==> src/rtl/gray_conv_arbiter_pkg.sv <==
// ============================================================================
// Module   : gray_pkg
// Purpose  : Shared types and the binary-to-Gray conversion function used by
//            the Gray conversion arbiter and the future Gray-to-binary path.
// Revision : 1.0 - initial release
// ============================================================================
`default_nettype none

package gray_pkg;

  // Widest word the conversion function handles; callers zero-extend their
  // word into this width and cast the result back to their own width.
  localparam int c_gray_max_w = 64;

  // Output slot occupancy.
  typedef enum logic [0:0] {
    EMPTY = 1'b0,
    FULL  = 1'b1
  } slot_state_t;

  // MSB passes through, every lower bit is XOR'd with its upper neighbour.
  // Zero-extension makes the MSB rule fall out of the shift for any width.
  function automatic logic [c_gray_max_w-1:0] bin2gray(input logic [c_gray_max_w-1:0] bin);
    return bin ^ (bin >> 1);
  endfunction

endpackage

`default_nettype wire

==> src/rtl/gray_conv_arbiter_if.sv <==
// ============================================================================
// Module   : gray_conv_arbiter_if
// Purpose  : Requester and result handshake bundle of the Gray conversion
//            arbiter. "master" is the client side, "slave" the arbiter side.
// Revision : 1.0 - initial release
// ============================================================================
`default_nettype none

interface gray_conv_arbiter_if #(
  parameter int WIDTH = 4,
  parameter int NREQ  = 4
);
  localparam int IDW = $clog2(NREQ);

  logic [NREQ-1:0]       req_valid;
  logic [NREQ*WIDTH-1:0] req_bin;
  logic [NREQ-1:0]       req_ready;
  logic                  out_valid;
  logic                  out_ready;
  logic [WIDTH-1:0]      out_gray;
  logic [WIDTH-1:0]      out_bin;
  logic [IDW-1:0]        out_id;
  logic [15:0]           conv_count;

  modport master (
    output req_valid, req_bin, out_ready,
    input  req_ready, out_valid, out_gray, out_bin, out_id, conv_count
  );

  modport slave (
    input  req_valid, req_bin, out_ready,
    output req_ready, out_valid, out_gray, out_bin, out_id, conv_count
  );

endinterface

`default_nettype wire

==> src/rtl/gray_conv_arbiter_rr_arbiter.sv <==
// ============================================================================
// Module   : rr_arbiter
// Purpose  : Round-robin grant among NREQ requesters. The search starts at
//            the pointer and wraps upward; the pointer moves past the winner
//            only when the grant is actually taken (enable & |req).
// Revision : 1.0 - initial release
// ============================================================================
`default_nettype none

module rr_arbiter #(
  parameter  int NREQ = 4,
  localparam int IDW  = $clog2(NREQ)
) (
  input  logic            clk,
  input  logic            rst,
  input  logic [NREQ-1:0] req,
  input  logic            enable,
  output logic [NREQ-1:0] grant,
  output logic [IDW-1:0]  grant_idx
);

  logic [IDW-1:0] r_rr_ptr;
  logic           w_found;
  logic [IDW-1:0] w_idx;

  // First requester at or after the pointer; IDW-bit addition gives the wrap
  // for free because NREQ is a power of two.
  always_comb begin
    w_found   = 1'b0;
    w_idx     = '0;
    grant_idx = '0;
    grant     = '0;
    for (int k = 0; k < NREQ; k++) begin
      w_idx = r_rr_ptr + IDW'(k);
      if (!w_found && req[w_idx]) begin
        w_found   = 1'b1;
        grant_idx = w_idx;
      end
    end
    if (w_found) begin
      grant[grant_idx] = 1'b1;
    end
  end

  // Pointer advances to the requester after the winner on an accepted grant.
  always_ff @(posedge clk or posedge rst) begin
    if (rst) begin
      r_rr_ptr <= '0;
    end else if (enable && (|req)) begin
      r_rr_ptr <= grant_idx + IDW'(1);
    end
  end

endmodule

`default_nettype wire

==> src/rtl/gray_conv_arbiter.sv <==
// ============================================================================
// Module   : gray_conv_arbiter
// Purpose  : Shares one registered binary-to-Gray stage among NREQ
//            requesters. The winner's word is converted and held in a
//            single-entry slot, tagged with its requester index, until the
//            downstream consumer takes it.
// Revision : 1.0 - initial release
// ============================================================================
`default_nettype none

module gray_conv_arbiter
  import gray_pkg::*;
#(
  parameter  int WIDTH = 4,
  parameter  int NREQ  = 4,
  localparam int IDW   = $clog2(NREQ)
) (
  input  logic                clk,
  input  logic                rst,
  gray_conv_arbiter_if.slave  bus
);

  slot_state_t      r_state;
  slot_state_t      w_state_nxt;
  logic             w_slot_free;
  logic             w_xfer;
  logic [NREQ-1:0]  w_grant;
  logic [IDW-1:0]   w_grant_idx;
  logic [WIDTH-1:0] w_req_words [NREQ];
  logic [WIDTH-1:0] w_sel_bin;
  logic [WIDTH-1:0] r_out_gray;
  logic [WIDTH-1:0] r_out_bin;
  logic [IDW-1:0]   r_out_id;
  logic [15:0]      r_conv_count;

  // Unpack the flat requester bus into one word per requester.
  for (genvar i = 0; i < NREQ; i++) begin : g_req_word
    assign w_req_words[i] = bus.req_bin[i*WIDTH +: WIDTH];
  end

  // The slot can take a new word when empty or being drained this cycle.
  // Reset is folded in so no grant is offered while rst is high.
  assign w_slot_free = !rst && ((r_state == EMPTY) || bus.out_ready);
  assign w_xfer      = w_slot_free && (|bus.req_valid);
  assign w_sel_bin   = w_req_words[w_grant_idx];

  rr_arbiter #(
    .NREQ (NREQ)
  ) u_rr_arbiter (
    .clk       (clk),
    .rst       (rst),
    .req       (bus.req_valid),
    .enable    (w_slot_free),
    .grant     (w_grant),
    .grant_idx (w_grant_idx)
  );

  assign bus.req_ready = w_grant & {NREQ{w_slot_free}};

  // Slot state register.
  always_ff @(posedge clk or posedge rst) begin
    if (rst) begin
      r_state <= EMPTY;
    end else begin
      r_state <= w_state_nxt;
    end
  end

  // Slot next state: a transfer always fills it, a drain without refill empties it.
  always_comb begin
    w_state_nxt = r_state;
    if (w_xfer) begin
      w_state_nxt = FULL;
    end else if ((r_state == FULL) && bus.out_ready) begin
      w_state_nxt = EMPTY;
    end
  end

  // Result register; data holds its last value after a drain.
  always_ff @(posedge clk or posedge rst) begin
    if (rst) begin
      r_out_gray <= '0;
      r_out_bin  <= '0;
      r_out_id   <= '0;
    end else if (w_xfer) begin
      r_out_gray <= WIDTH'(bin2gray(c_gray_max_w'(w_sel_bin)));
      r_out_bin  <= w_sel_bin;
      r_out_id   <= w_grant_idx;
    end
  end

  // Count of accepted conversions; wraps naturally at 16 bits.
  always_ff @(posedge clk or posedge rst) begin
    if (rst) begin
      r_conv_count <= '0;
    end else if (w_xfer) begin
      r_conv_count <= r_conv_count + 16'd1;
    end
  end

  assign bus.out_valid  = (r_state == FULL);
  assign bus.out_gray   = r_out_gray;
  assign bus.out_bin    = r_out_bin;
  assign bus.out_id     = r_out_id;
  assign bus.conv_count = r_conv_count;

endmodule

`default_nettype wire
==> src/flat_wrapper.sv <==
// flat-port wrapper written by rule: the top's interface ports become plain ports
module gray_conv_arbiter_flat import gray_pkg::*;
#(
  parameter  int WIDTH = 4,
  parameter  int NREQ  = 4,
  localparam int IDW   = $clog2(NREQ)
)
  (clk, rst, bus_req_valid, bus_req_bin, bus_out_ready, bus_req_ready, bus_out_valid, bus_out_gray, bus_out_bin, bus_out_id, bus_conv_count);
  gray_conv_arbiter_if #(.WIDTH(WIDTH), .NREQ(NREQ)) bus_i ();
  input  logic clk;
  input  logic rst;
  input wire logic [$bits(bus_i.req_valid)-1:0] bus_req_valid;
  input wire logic [$bits(bus_i.req_bin)-1:0] bus_req_bin;
  input wire logic [$bits(bus_i.out_ready)-1:0] bus_out_ready;
  output wire logic [$bits(bus_i.req_ready)-1:0] bus_req_ready;
  output wire logic [$bits(bus_i.out_valid)-1:0] bus_out_valid;
  output wire logic [$bits(bus_i.out_gray)-1:0] bus_out_gray;
  output wire logic [$bits(bus_i.out_bin)-1:0] bus_out_bin;
  output wire logic [$bits(bus_i.out_id)-1:0] bus_out_id;
  output wire logic [$bits(bus_i.conv_count)-1:0] bus_conv_count;
  assign bus_i.req_valid = bus_req_valid;
  assign bus_i.req_bin = bus_req_bin;
  assign bus_i.out_ready = bus_out_ready;
  assign bus_req_ready = bus_i.req_ready;
  assign bus_out_valid = bus_i.out_valid;
  assign bus_out_gray = bus_i.out_gray;
  assign bus_out_bin = bus_i.out_bin;
  assign bus_out_id = bus_i.out_id;
  assign bus_conv_count = bus_i.conv_count;
  gray_conv_arbiter #(.WIDTH(WIDTH), .NREQ(NREQ)) u_core (.clk(clk), .rst(rst), .bus(bus_i));
endmodule
==> config.mk <==
export PLATFORM = ihp-sg13g2
export DESIGN_NAME = gray_conv_arbiter_flat
export DESIGN_NICKNAME = d
export VERILOG_FILES = /design/src/rtl/gray_conv_arbiter_pkg.sv /design/src/rtl/gray_conv_arbiter_if.sv /design/src/rtl/gray_conv_arbiter_rr_arbiter.sv /design/src/rtl/gray_conv_arbiter.sv /design/src/flat_wrapper.sv
export SDC_FILE = /design/constraint.sdc
export NUM_CORES = 1
export LEC_CHECK = 0
export ABC_AREA = 1
export BUFFER_PORTS_ARGS = -buffer_cell sg13g2_buf_2
export CAP_MARGIN = 20
export CELL_PAD_IN_SITES_DETAIL_PLACEMENT = 1
export CELL_PAD_IN_SITES_GLOBAL_PLACEMENT = 1
export CORE_MARGIN = 22
export CORE_UTILIZATION = 40
export CTS_CLUSTER_DIAMETER = 100
export DETAILED_ROUTE_END_ITERATION = 8
export PLACE_DENSITY = 0.89
export SLEW_MARGIN = 20
export SYNTH_ARGS = -nofsm -noshare
export SYNTH_HDL_FRONTEND = slang
export SYNTH_SLANG_ARGS = --single-unit
==> constraint.sdc <==
create_clock -name clk -period 1.85 [get_ports clk]
set_input_delay 0.0925 -clock clk [delete_from_list [all_inputs] [get_ports clk]]
set_output_delay 0.0925 -clock clk [all_outputs]
set_load 0.05 [all_outputs]
==> results.cfg, run 1 <==
[cells_and_area]
syn2layout_area_growth_pct = 21.0
antenna_cells = 0
layout-drive-gt1-share_pct = 31.1
nets = 305

[worst_setup_path]
worstSetupStartpoint = u_core.u_rr_arbiter.r_rr_ptr[0]
endpoint_kind = flip-flop
arrival_ns = 1.74
required_ns = 1.93
cp-endpoint = u_core.bus.out_gray[1]
cpMaxStageDelayCell = dfrbpq_2
timing.rr.end = u_core.bus.out_gray[1]
critPathMaxStageDelay_ns = 0.20
path_cells = buf_2 -> inv_8 -> nor2_2 -> nor2_1 -> nand2b_2 -> nor2_1 -> nand2_2 -> nor2b_1 -> nor2b_2 -> buf_1 -> nand3_1 -> nand2_1 -> nor2_2 -> nand2_2 -> nand2_1 -> nand2_1 -> nand2_1
rrSetupSlack_ns = 0.19
critical_path_class = reg -> reg
cpMostUsedCell = nand2_1
cp-start-kind = flip-flop
crit_fanout = 7
r2r-start = u_core.u_rr_arbiter.r_rr_ptr[0]
ff2ff_path_depth = 17

[grt]
antenna_found_initial = 0
grt.total_usage_pct = 5.38
grt_pass1_vias = 1580
grt_max_degree = 9
grt-ovfl-total = 0
grt_pass1_wl_mm = 10.5

[route]
route.metal4.wl_um = 115
via_per_inst = 5.35
dr.pass1.iters = 4
dr_wl_metal3_mm = 2.74
wl_metal2_mm = 3.85
ant_nets = 0
wl_mm = 6.71
route.detailed.drc = 0
first_iter_violations = 81
wire_per_inst_um = 24.0
num_vias = 1499

[timing]
finClkSkew_ns = 0.00292
grt_setup_unrepaired = false
setup_tns_ns = 0
layout_setup_ws_ns = 0.189
whs_ns = 0.0460
period_share_pct = 89.8
tightestPinTransition_ns = 0.236
setup_violations = 0
drv_fanout = 0
slew_headroom_pct = 90.6
hold_violations = 0
max_freq_mhz = 602
fin_crit_ns = 1.66
drv_slew = 0

[pwr]
pwr-share-comb_pct = 55.3
leakagePower_nw = 211
intPower_w = 0.00179
peakVddDrop_uv = 10200
netSwitchingPower_w = 0.00137
p_clk_share_pct = 6.9
p_seq_share_pct = 37.8
powerDensity_mw_per_mm2 = 873
sw_frac_of_total_pct = 43.4

[clocking]
cts_root_buf = buf_4
cts_tree = built
clkSinkCount = 28
clk_latency_ns = 0.19
cts.clk_slew.worst_paths_ns = 0.05
cts.path.max_buffers = 2
cts-htree-levels = 2
cts_buffers = 5

[floorplan]
fp.dieArea_mm2 = 0.0170
start_util_pct = 41.7
fp.dieH_um = 131
pin_count = 54
taps = 0
coreArea_mm2 = 0.00719
num_rows = 22
die_w_um = 131

[synth]
yosysSeqAreaShare_pct = 45.8
yosysTopAreaCell = dfrbpq_1
yosysMostFrequentCell = nand2_1
synth_common_cells = 49 x nand2_1, 29 x nor2_1, 28 x dfrbpq_1
syn_nets = 232
syn_area_mm2 = 0.00299
synthFlopType = dfrbpq_1
synth_cell_type_count = 26
yosysWarnings = 1
synth_cells = 209
synth_seq_cells = 28
syn_area_per_cell_um2 = 14.3
yosys.area.top_type_share_pct = 45.8
synthTopCellsByArea = dfrbpq_1 46%, nand2_1 12%, nor2_1 7.0%, xnor2_1 5.3%, nand3_1 4.2%

[status]
outcome = completed

[flow_run]
maxCapViolations = 0

[placement]
io_buffers = 53
pre_cts_slack_ns = 0.0608
dp_hpwl_mm = 5.56
gp_congestion = 0.506

[worst_hold_path]
min_path_type = in -> reg
layer usage:
metal   up-vias  part of all wire (%)  track usage [%]
Metal5        -                     0                0
Metal4        0                   1.7                0
Metal3       17                    41             7.56
Metal2      667                    57             14.9
Metal1      815                     -                -
final cells by class:
class	count	area [um^2]
multi-input combinational	154	1410
timing repair buffer	71	635
clock buffer	5	72.6
fill	542	3560
inverter	22	136
sequential	28	1370
logic make-up after synthesis:
| kind of cell | after synthesis | synth area share, % |
|---|---|---|
| AND/OR/NAND/NOR | 124 | 34.7 |
| flip-flops | 28 | 45.8 |
| buffers and inverters | 27 | 7.58 |
| AO/OA/AOI/OAI | 15 | 4.67 |
| XOR/XNOR | 15 | 7.27 |
per-stage QoR:
step                      util (%)  total power (W)  instances  instance area (um^2)
after global placement        48.2          0.00281        268                  3460
after detailed placement      48.2          0.00286        268                  3460
after CTS                     49.2          0.00308        273                  3540
after global routing          50.4          0.00339        280                  3620
after floorplan                  -          0.00249        209                  2990
final                         50.4          0.00316        280                  3620
worst max-delay path: cells and delay by family (launching register included):
| kind | cells | cell delay (ns) |
|---|---|---|
| buffers and inverters | 3 | 0.28 |
| AND/OR/NAND/NOR | 14 | 1.05 |
| flip-flops | 1 | 0.20 |
placed cells by master, fill, tap and decap left out, drive strengths merged:
master  count
buf        76
nand2      57
nor2       36
dfrbpq     28
inv        22
nand3      14
xnor2      11
a21oi       9
nor2b       6
o21ai       5
xor2        4
nand2b      4
nor3        4
nor4        1
nand4       1
or2         1
a21o        1
power groups by stage:
stage                     clock, W  sequential (W)  combinational, W
after global routing      0.000245         0.00121           0.00193
after floorplan                  0         0.00148           0.00101
final                     0.000218         0.00120           0.00175
after detailed placement         0         0.00122           0.00164
after CTS                 0.000224         0.00121           0.00165
after global placement           0         0.00121           0.00160
sequential cells by signal, summed over array words and instances (netlist names):
signal and count:
u_core.bus.out_gray 3, u_core.bus.out_bin 4, u_core.u_rr_arbiter.r_rr_ptr 2, u_core.bus.conv_count 16, u_core.bus.out_valid 1, u_core.bus.out_id 2
what timing repair did:
item                                   CTS  global route
cloned                                   0             0
gates resized for setup                  1             7
endpoints found under the hold margin    0             0
setup buffers                            0             7
hold buffers                             0             0
setup endpoints to repair                1             7
worst min path at each step:
stage,startpoint,to,slack [ns],cells past startpoint
floorplan,bus_out_ready,u_core.bus.out_valid,0.17,1
global placement,bus_out_ready,u_core.bus.out_valid,0.25,2
CTS,bus_out_ready,u_core.bus.out_valid,0.04,2
finish,bus_out_ready,u_core.bus.out_valid,0.05,2
global route,bus_out_ready,u_core.bus.out_valid,0.03,2
detailed placement,bus_out_ready,u_core.bus.out_valid,0.25,2
(Power assumes the default switching activity.)
==> inputs of run 2 (changes only) <==
--- a/config.mk
+++ b/config.mk
@@ -14,6 +14,7 @@
 export CORE_UTILIZATION = 40
 export CTS_CLUSTER_DIAMETER = 100
 export DETAILED_ROUTE_END_ITERATION = 8
+export GPL_ROUTABILITY_DRIVEN = 0
 export PLACE_DENSITY = 0.89
 export SLEW_MARGIN = 20
 export SYNTH_ARGS = -nofsm -noshare
==> constraint.sdc (replaced) <==
create_clock -name clk -period 1.85 [get_ports clk]
set_input_delay 0.0925 -clock clk [delete_from_list [all_inputs] [get_ports clk]]
set_output_delay 0.0925 -clock clk [all_outputs]
set_load 0.005 [all_outputs]
==> run 2 against run 1 <==
  * Design area down 1.0%
  * Combinational power fell by 25%
  * Count of clock-buffer cells in the layout unchanged
  * Maximum frequency down 2.1%
  * Critical path type unchanged
  * Total power shrank 13%
  * Final cell count down 1.1%
  * Largest power group unchanged
==> results.cfg, run 2 (synthesized netlist as in run 1, its figures left out) <==
[floorplan]
coreArea_mm2 = 0.00719
start_util_pct = 41.7
pin_count = 54
taps = 0
die_w_um = 131
fp.dieArea_mm2 = 0.0170
num_rows = 22
fp.dieH_um = 131

[timing]
grt_setup_unrepaired = false
setup_tns_ns = 0
fin_crit_ns = 1.70
finClkSkew_ns = 0.00704
slew_headroom_pct = 90.1
drv_slew = 0
tightestPinTransition_ns = 0.247
setup_violations = 0
hold_violations = 0
drv_fanout = 0
period_share_pct = 91.7
max_freq_mhz = 589

[cells_and_area]
fillers = 539
layout-drive-gt1-share_pct = 31.4
antenna_cells = 0
largest_reg_flops = 16
syn2layout_area_growth_pct = 19.8
most-common-layout-cells = 54 x buf_2, 47 x nand2_1, 28 x nor2_1
final_cell_area_mm2 = 0.00359
nets = 302
instances_no_fill = 277
final_common_cell = buf_2

[clocking]
cts-htree-levels = 2
cts.path.max_buffers = 2
cts.clk_slew.worst_paths_ns = 0.05
cts_buffers = 5
clk_latency_ns = 0.20
hold_buffers = 0
clkSinkCount = 28
cts_root_buf = buf_4
cts_tree = built

[grt]
grt_pass1_vias = 1632
antenna_found_initial = 0
grt_pass1_wl_mm = 10.5
grt_max_degree = 9
grt-ovfl-total = 0
grt.total_usage_pct = 5.38

[worst_setup_path]
rrSetupSlack_ns = 0.15
worstSetupStartpoint = u_core.u_rr_arbiter.r_rr_ptr[0]
cp-start-kind = flip-flop
ff2ff_path_depth = 16
required_ns = 1.94
timing.rr.end = u_core.bus.out_gray[2]
arrival_ns = 1.79
r2r-start = u_core.u_rr_arbiter.r_rr_ptr[0]
crit_fanout = 6
critical_path_class = reg -> reg
endpoint_kind = flip-flop

[route]
wire_per_inst_um = 23.7
via_per_inst = 5.38
wl_mm = 6.57
ant_nets = 0
num_vias = 1491
dr.pass1.iters = 4
wl_metal2_mm = 3.75
route.metal4.wl_um = 18
dr.max_layer_used = Metal4
route.detailed.drc = 0
dr_wl_metal3_mm = 2.80
first_iter_violations = 44

[worst_hold_path]
whs_endpoint = u_core.bus.out_valid
min_from = bus_out_ready
hold_depth = 2
min_path_type = in -> reg

[placement]
dp_hpwl_mm = 5.49
dp.cells = 268
io_buffers = 53
postPlaceCellArea_mm2 = 0.00346

[pwr]
leakagePower_nw = 213
powerDensity_mw_per_mm2 = 768
peakVddDrop_uv = 7030

[flow_run]
maxCapViolations = 0

[status]
outcome = completed
-- run 2: per-layer routing --
metal | vias up | track usage (%)
Metal1 | 809 | -
Metal2 | 674 | 14.2
Metal3 | 8 | 8.07
Metal4 | 0 | 0
Metal5 | - | 0
-- run 2: worst max path at each step --
| stage | cells past startpoint | slack (ns) | end |
|---|---|---|---|
| floorplan | 9 | 0.31 | u_core.bus.conv_count[15] |
| global placement | 15 | 0.16 | u_core.bus.out_gray[0] |
| detailed placement | 15 | 0.09 | u_core.bus.out_gray[0] |
| CTS | 14 | 0.03 | bus_req_ready[0] |
| global route | 16 | 0.01 | u_core.bus.out_gray[2] |
| finish | 16 | 0.15 | u_core.bus.out_gray[2] |
-- run 2: worst max-delay path, cell delays in order, from the launching register on --
cell and delay, ns:
dfrbpq_2 0.24, buf_2 0.12, nor2_1 0.08, nor2_1 0.08
nand2b_2 0.14, nor2_1 0.09, nand2_2 0.08, nor2b_1 0.09
nor2b_2 0.13, buf_4 0.14, nand3_1 0.10, nand2_1 0.05
nor2_1 0.06, nand2_1 0.04, nand2_1 0.06, nand2_1 0.04
nand2_1 0.04
-- run 2: area by class of cell --
cell class | instances | area, um^2 | share of cell area (%)
inverters | 22 | 136 | 3.79
flip-flops and latches | 28 | 1370 | 38.3
multi-input cells | 154 | 1410 | 39.2
clock buffers | 5 | 72.6 | 2.02
repair buffers | 68 | 599 | 16.7
-- run 2: through the flow --
| stage | hold slack (ns) | setup WS, ns | power, W | utilization (%) |
|---|---|---|---|---|
| CTS | 0.0316 | 0.0349 | 0.00271 | 49.2 |
| floorplan | 0.166 | 0.311 | 0.00212 | - |
| global placement | 0.250 | 0.165 | 0.00244 | 48.2 |
| finish | 0.0386 | 0.153 | 0.00275 | 49.9 |
| global route | 0.0261 | 0.0106 | 0.00298 | 49.9 |
| detailed placement | 0.248 | 0.0850 | 0.00249 | 48.2 |
-- run 2: where the power goes --
part	internal, W	total, W	switching [W]
Combinational	0.000559	0.00132	0.000766
Clock	0.000100	0.000222	0.000122
Sequential	0.00111	0.00121	0.000101
Total	0.00176	0.00275	0.000989
-- run 2: repair_timing --
| item | CTS | global route |
|---|---|---|
| gates resized for setup | 0 | 5 |
| hold endpoints to repair | 0 | 0 |
| endpoints found under the setup margin | 0 | 10 |
| setup buffers | 0 | 4 |
==> inputs of run 3 (changes only) <==
--- a/config.mk
+++ b/config.mk
@@ -15,7 +15,7 @@
 export CTS_CLUSTER_DIAMETER = 100
 export DETAILED_ROUTE_END_ITERATION = 8
 export GPL_ROUTABILITY_DRIVEN = 0
-export PLACE_DENSITY = 0.89
+export PLACE_DENSITY = 0.82
 export SLEW_MARGIN = 20
 export SYNTH_ARGS = -nofsm -noshare
 export SYNTH_HDL_FRONTEND = slang
==> constraint.sdc (replaced) <==
create_clock -name clk -period 1.8 [get_ports clk]
set_input_delay 0.09 -clock clk [delete_from_list [all_inputs] [get_ports clk]]
set_output_delay 0.09 -clock clk [all_outputs]
set_load 0.005 [all_outputs]
==> run 3 against run 2 <==
  * Maximum frequency grew 1.7%
  * First-iteration DRC count shrank 6.8%
  * Core utilization grew 0.15 points
  * Highest routed layer unchanged
==> results.cfg, run 3 (synthesized netlist as in run 1, its figures left out) <==
[status]
outcome = completed

[route]
wl_metal2_mm = 4.25
wire_per_inst_um = 24.5
via_per_inst = 5.29
route.detailed.drc = 0
dr_wl_metal3_mm = 2.45
dr.pass1.iters = 4
first_iter_violations = 41
route.metal4.wl_um = 36
wl_mm = 6.74
ant_nets = 0
num_vias = 1455
dr.max_layer_used = Metal4

[timing]
setup_violations = 0
drv_fanout = 0
fin_crit_ns = 1.67
max_freq_mhz = 599
whs_ns = 0.0415
hold_violations = 0
finClkSkew_ns = 0.00316
drv_slew = 0
period_share_pct = 92.7
slew_headroom_pct = 90.4
tightestPinTransition_ns = 0.241

[worst_setup_path]
path_buf_inv = 4
crit_cells = 19
required_ns = 1.88
cp-start-kind = flip-flop
crit_family = simple AND/OR/NAND/NOR gates
crit_fanout = 8
path_cells = buf_8 -> inv_8 -> nor2_2 -> nor2_1 -> nand2b_2 -> nor2_1 -> nand2_2 -> nor2_1 -> inv_1 -> nand2_2 -> buf_2 -> nor2_1 -> nand2_1 -> nand2_1 -> nor2_2 -> nand2_1 -> nand2_1 -> nand2_1 -> nand2_1
endpoint_kind = flip-flop
ff2ff_path_depth = 19
arrival_ns = 1.75
critical_path_class = reg -> reg
cpMostUsedCell = nand2_1
cpMaxStageDelayCell = dfrbpq_1
critPathMaxStageDelay_ns = 0.23

[cells_and_area]
nets = 300
syn2layout_area_growth_pct = 20.2
most-common-layout-cells = 55 x buf_2, 47 x nand2_1, 28 x nor2_1, 28 x dfrbpq_1, 19 x inv_1
largest_reg_flops = 16
final_common_cell = buf_2
layout-drive-gt1-share_pct = 32.0
antenna_cells = 0
fillers = 548

[pwr]
powerDensity_mw_per_mm2 = 798
power_w = 0.00287
peakVddDrop_uv = 10600
leakagePower_nw = 214

[placement]
io_buffers = 53
dp_hpwl_mm = 5.48

[floorplan]
start_util_pct = 41.7
die_w_um = 131
taps = 0
fp.dieH_um = 131
coreArea_mm2 = 0.00719
fp.dieArea_mm2 = 0.0170
pin_count = 54
num_rows = 22

[clocking]
cts.clk_slew.worst_paths_ns = 0.05
cts.path.max_buffers = 2
cts_root_buf = buf_4
cts-htree-levels = 2
clkSinkCount = 28
cts_tree = built
cts_buffers = 5
clk_latency_ns = 0.20

[flow_run]
maxCapViolations = 0

[grt]
grt_pass1_wl_mm = 10.5
antenna_found_initial = 0
grt_max_degree = 9
grt_pass1_vias = 1554
grt.total_usage_pct = 5.48
grt-ovfl-total = 0

[worst_hold_path]
hold_depth = 2
min_path_type = in -> reg
run 3: cell count changes in the layout (fill, tap and decap cells not counted):
| cell | previous run | this run |
|---|---|---|
| buf_1 | 13 | 9 |
| buf_8 | 0 | 2 |
| buf_2 | 54 | 55 |
| buf_4 | 6 | 5 |
| dfrbpq_1 | 27 | 28 |
| dfrbpq_2 | 1 | 0 |
run 3: per-layer routing:
| metal | GRT usage (%) | up-vias |
|---|---|---|
| Metal4 | 0 | 0 |
| Metal2 | 15.9 | 641 |
| Metal1 | - | 804 |
| Metal5 | 0 | - |
| Metal3 | 7.13 | 10 |
run 3: final timing paths:
kind                                                 startpoint                        end  slack, ns
worst max-delay path            u_core.u_rr_arbiter.r_rr_ptr[0]     u_core.bus.out_gray[2]       0.13
worst min-delay path                              bus_out_ready       u_core.bus.out_valid       0.04
worst max register to register  u_core.u_rr_arbiter.r_rr_ptr[0]     u_core.bus.out_gray[2]       0.13
worst min register to register        u_core.bus.conv_count[15]  u_core.bus.conv_count[15]       0.28
max in group asynchronous                                   rst      u_core.bus.out_bin[3]       1.18
min in group asynchronous                                   rst   u_core.bus.conv_count[3]       0.33
run 3: timing repair:
item	CTS	global route
setup buffers	0	3
resized for setup	0	4
hold buffers	0	0
setup endpoints to repair	0	4
run 3: layout make-up:
class                           instances  area (um^2)  area share, %
Multi-Input combinational cell        154         1410           39.1
Timing Repair Buffer                   66          611           17.0
Clock buffer                            5         72.6           2.02
Sequential cell                        28         1370           38.1
Inverter                               22          136           3.78
run 3: metrics by stage:
stage,area (um^2),TNS (ns),utilization [%],instances,setup slack [ns]
5_1_grt,3600,-0.0695,50.1,275,-0.0361
3_5_place_dp,3470,0,48.4,267,0.134
4_1_cts,3550,0,49.4,272,0.114
6_report,3600,0,50.1,275,0.132
2_1_floorplan,2990,0,-,209,0.263
3_3_place_gp,3470,0,48.4,267,0.198
run 3: report_power, final:
group	internal [W]	switching (W)
logic	0.000607	0.000808
registers	0.00113	0.0000961
clock network	0.000103	0.000123
run 3: worst reg2reg max path: stages (launching register included):
cell	delay (ns)
dfrbpq_1	0.23
buf_8	0.11
inv_8	0.03
nor2_2	0.04
nor2_1	0.05
nand2b_2	0.13
nor2_1	0.09
nand2_2	0.07
nor2_1	0.09
inv_1	0.05
nand2_2	0.09
buf_2	0.11
nor2_1	0.06
nand2_1	0.05
nand2_1	0.07
nor2_2	0.09
nand2_1	0.07
nand2_1	0.04
nand2_1	0.05
nand2_1	0.03
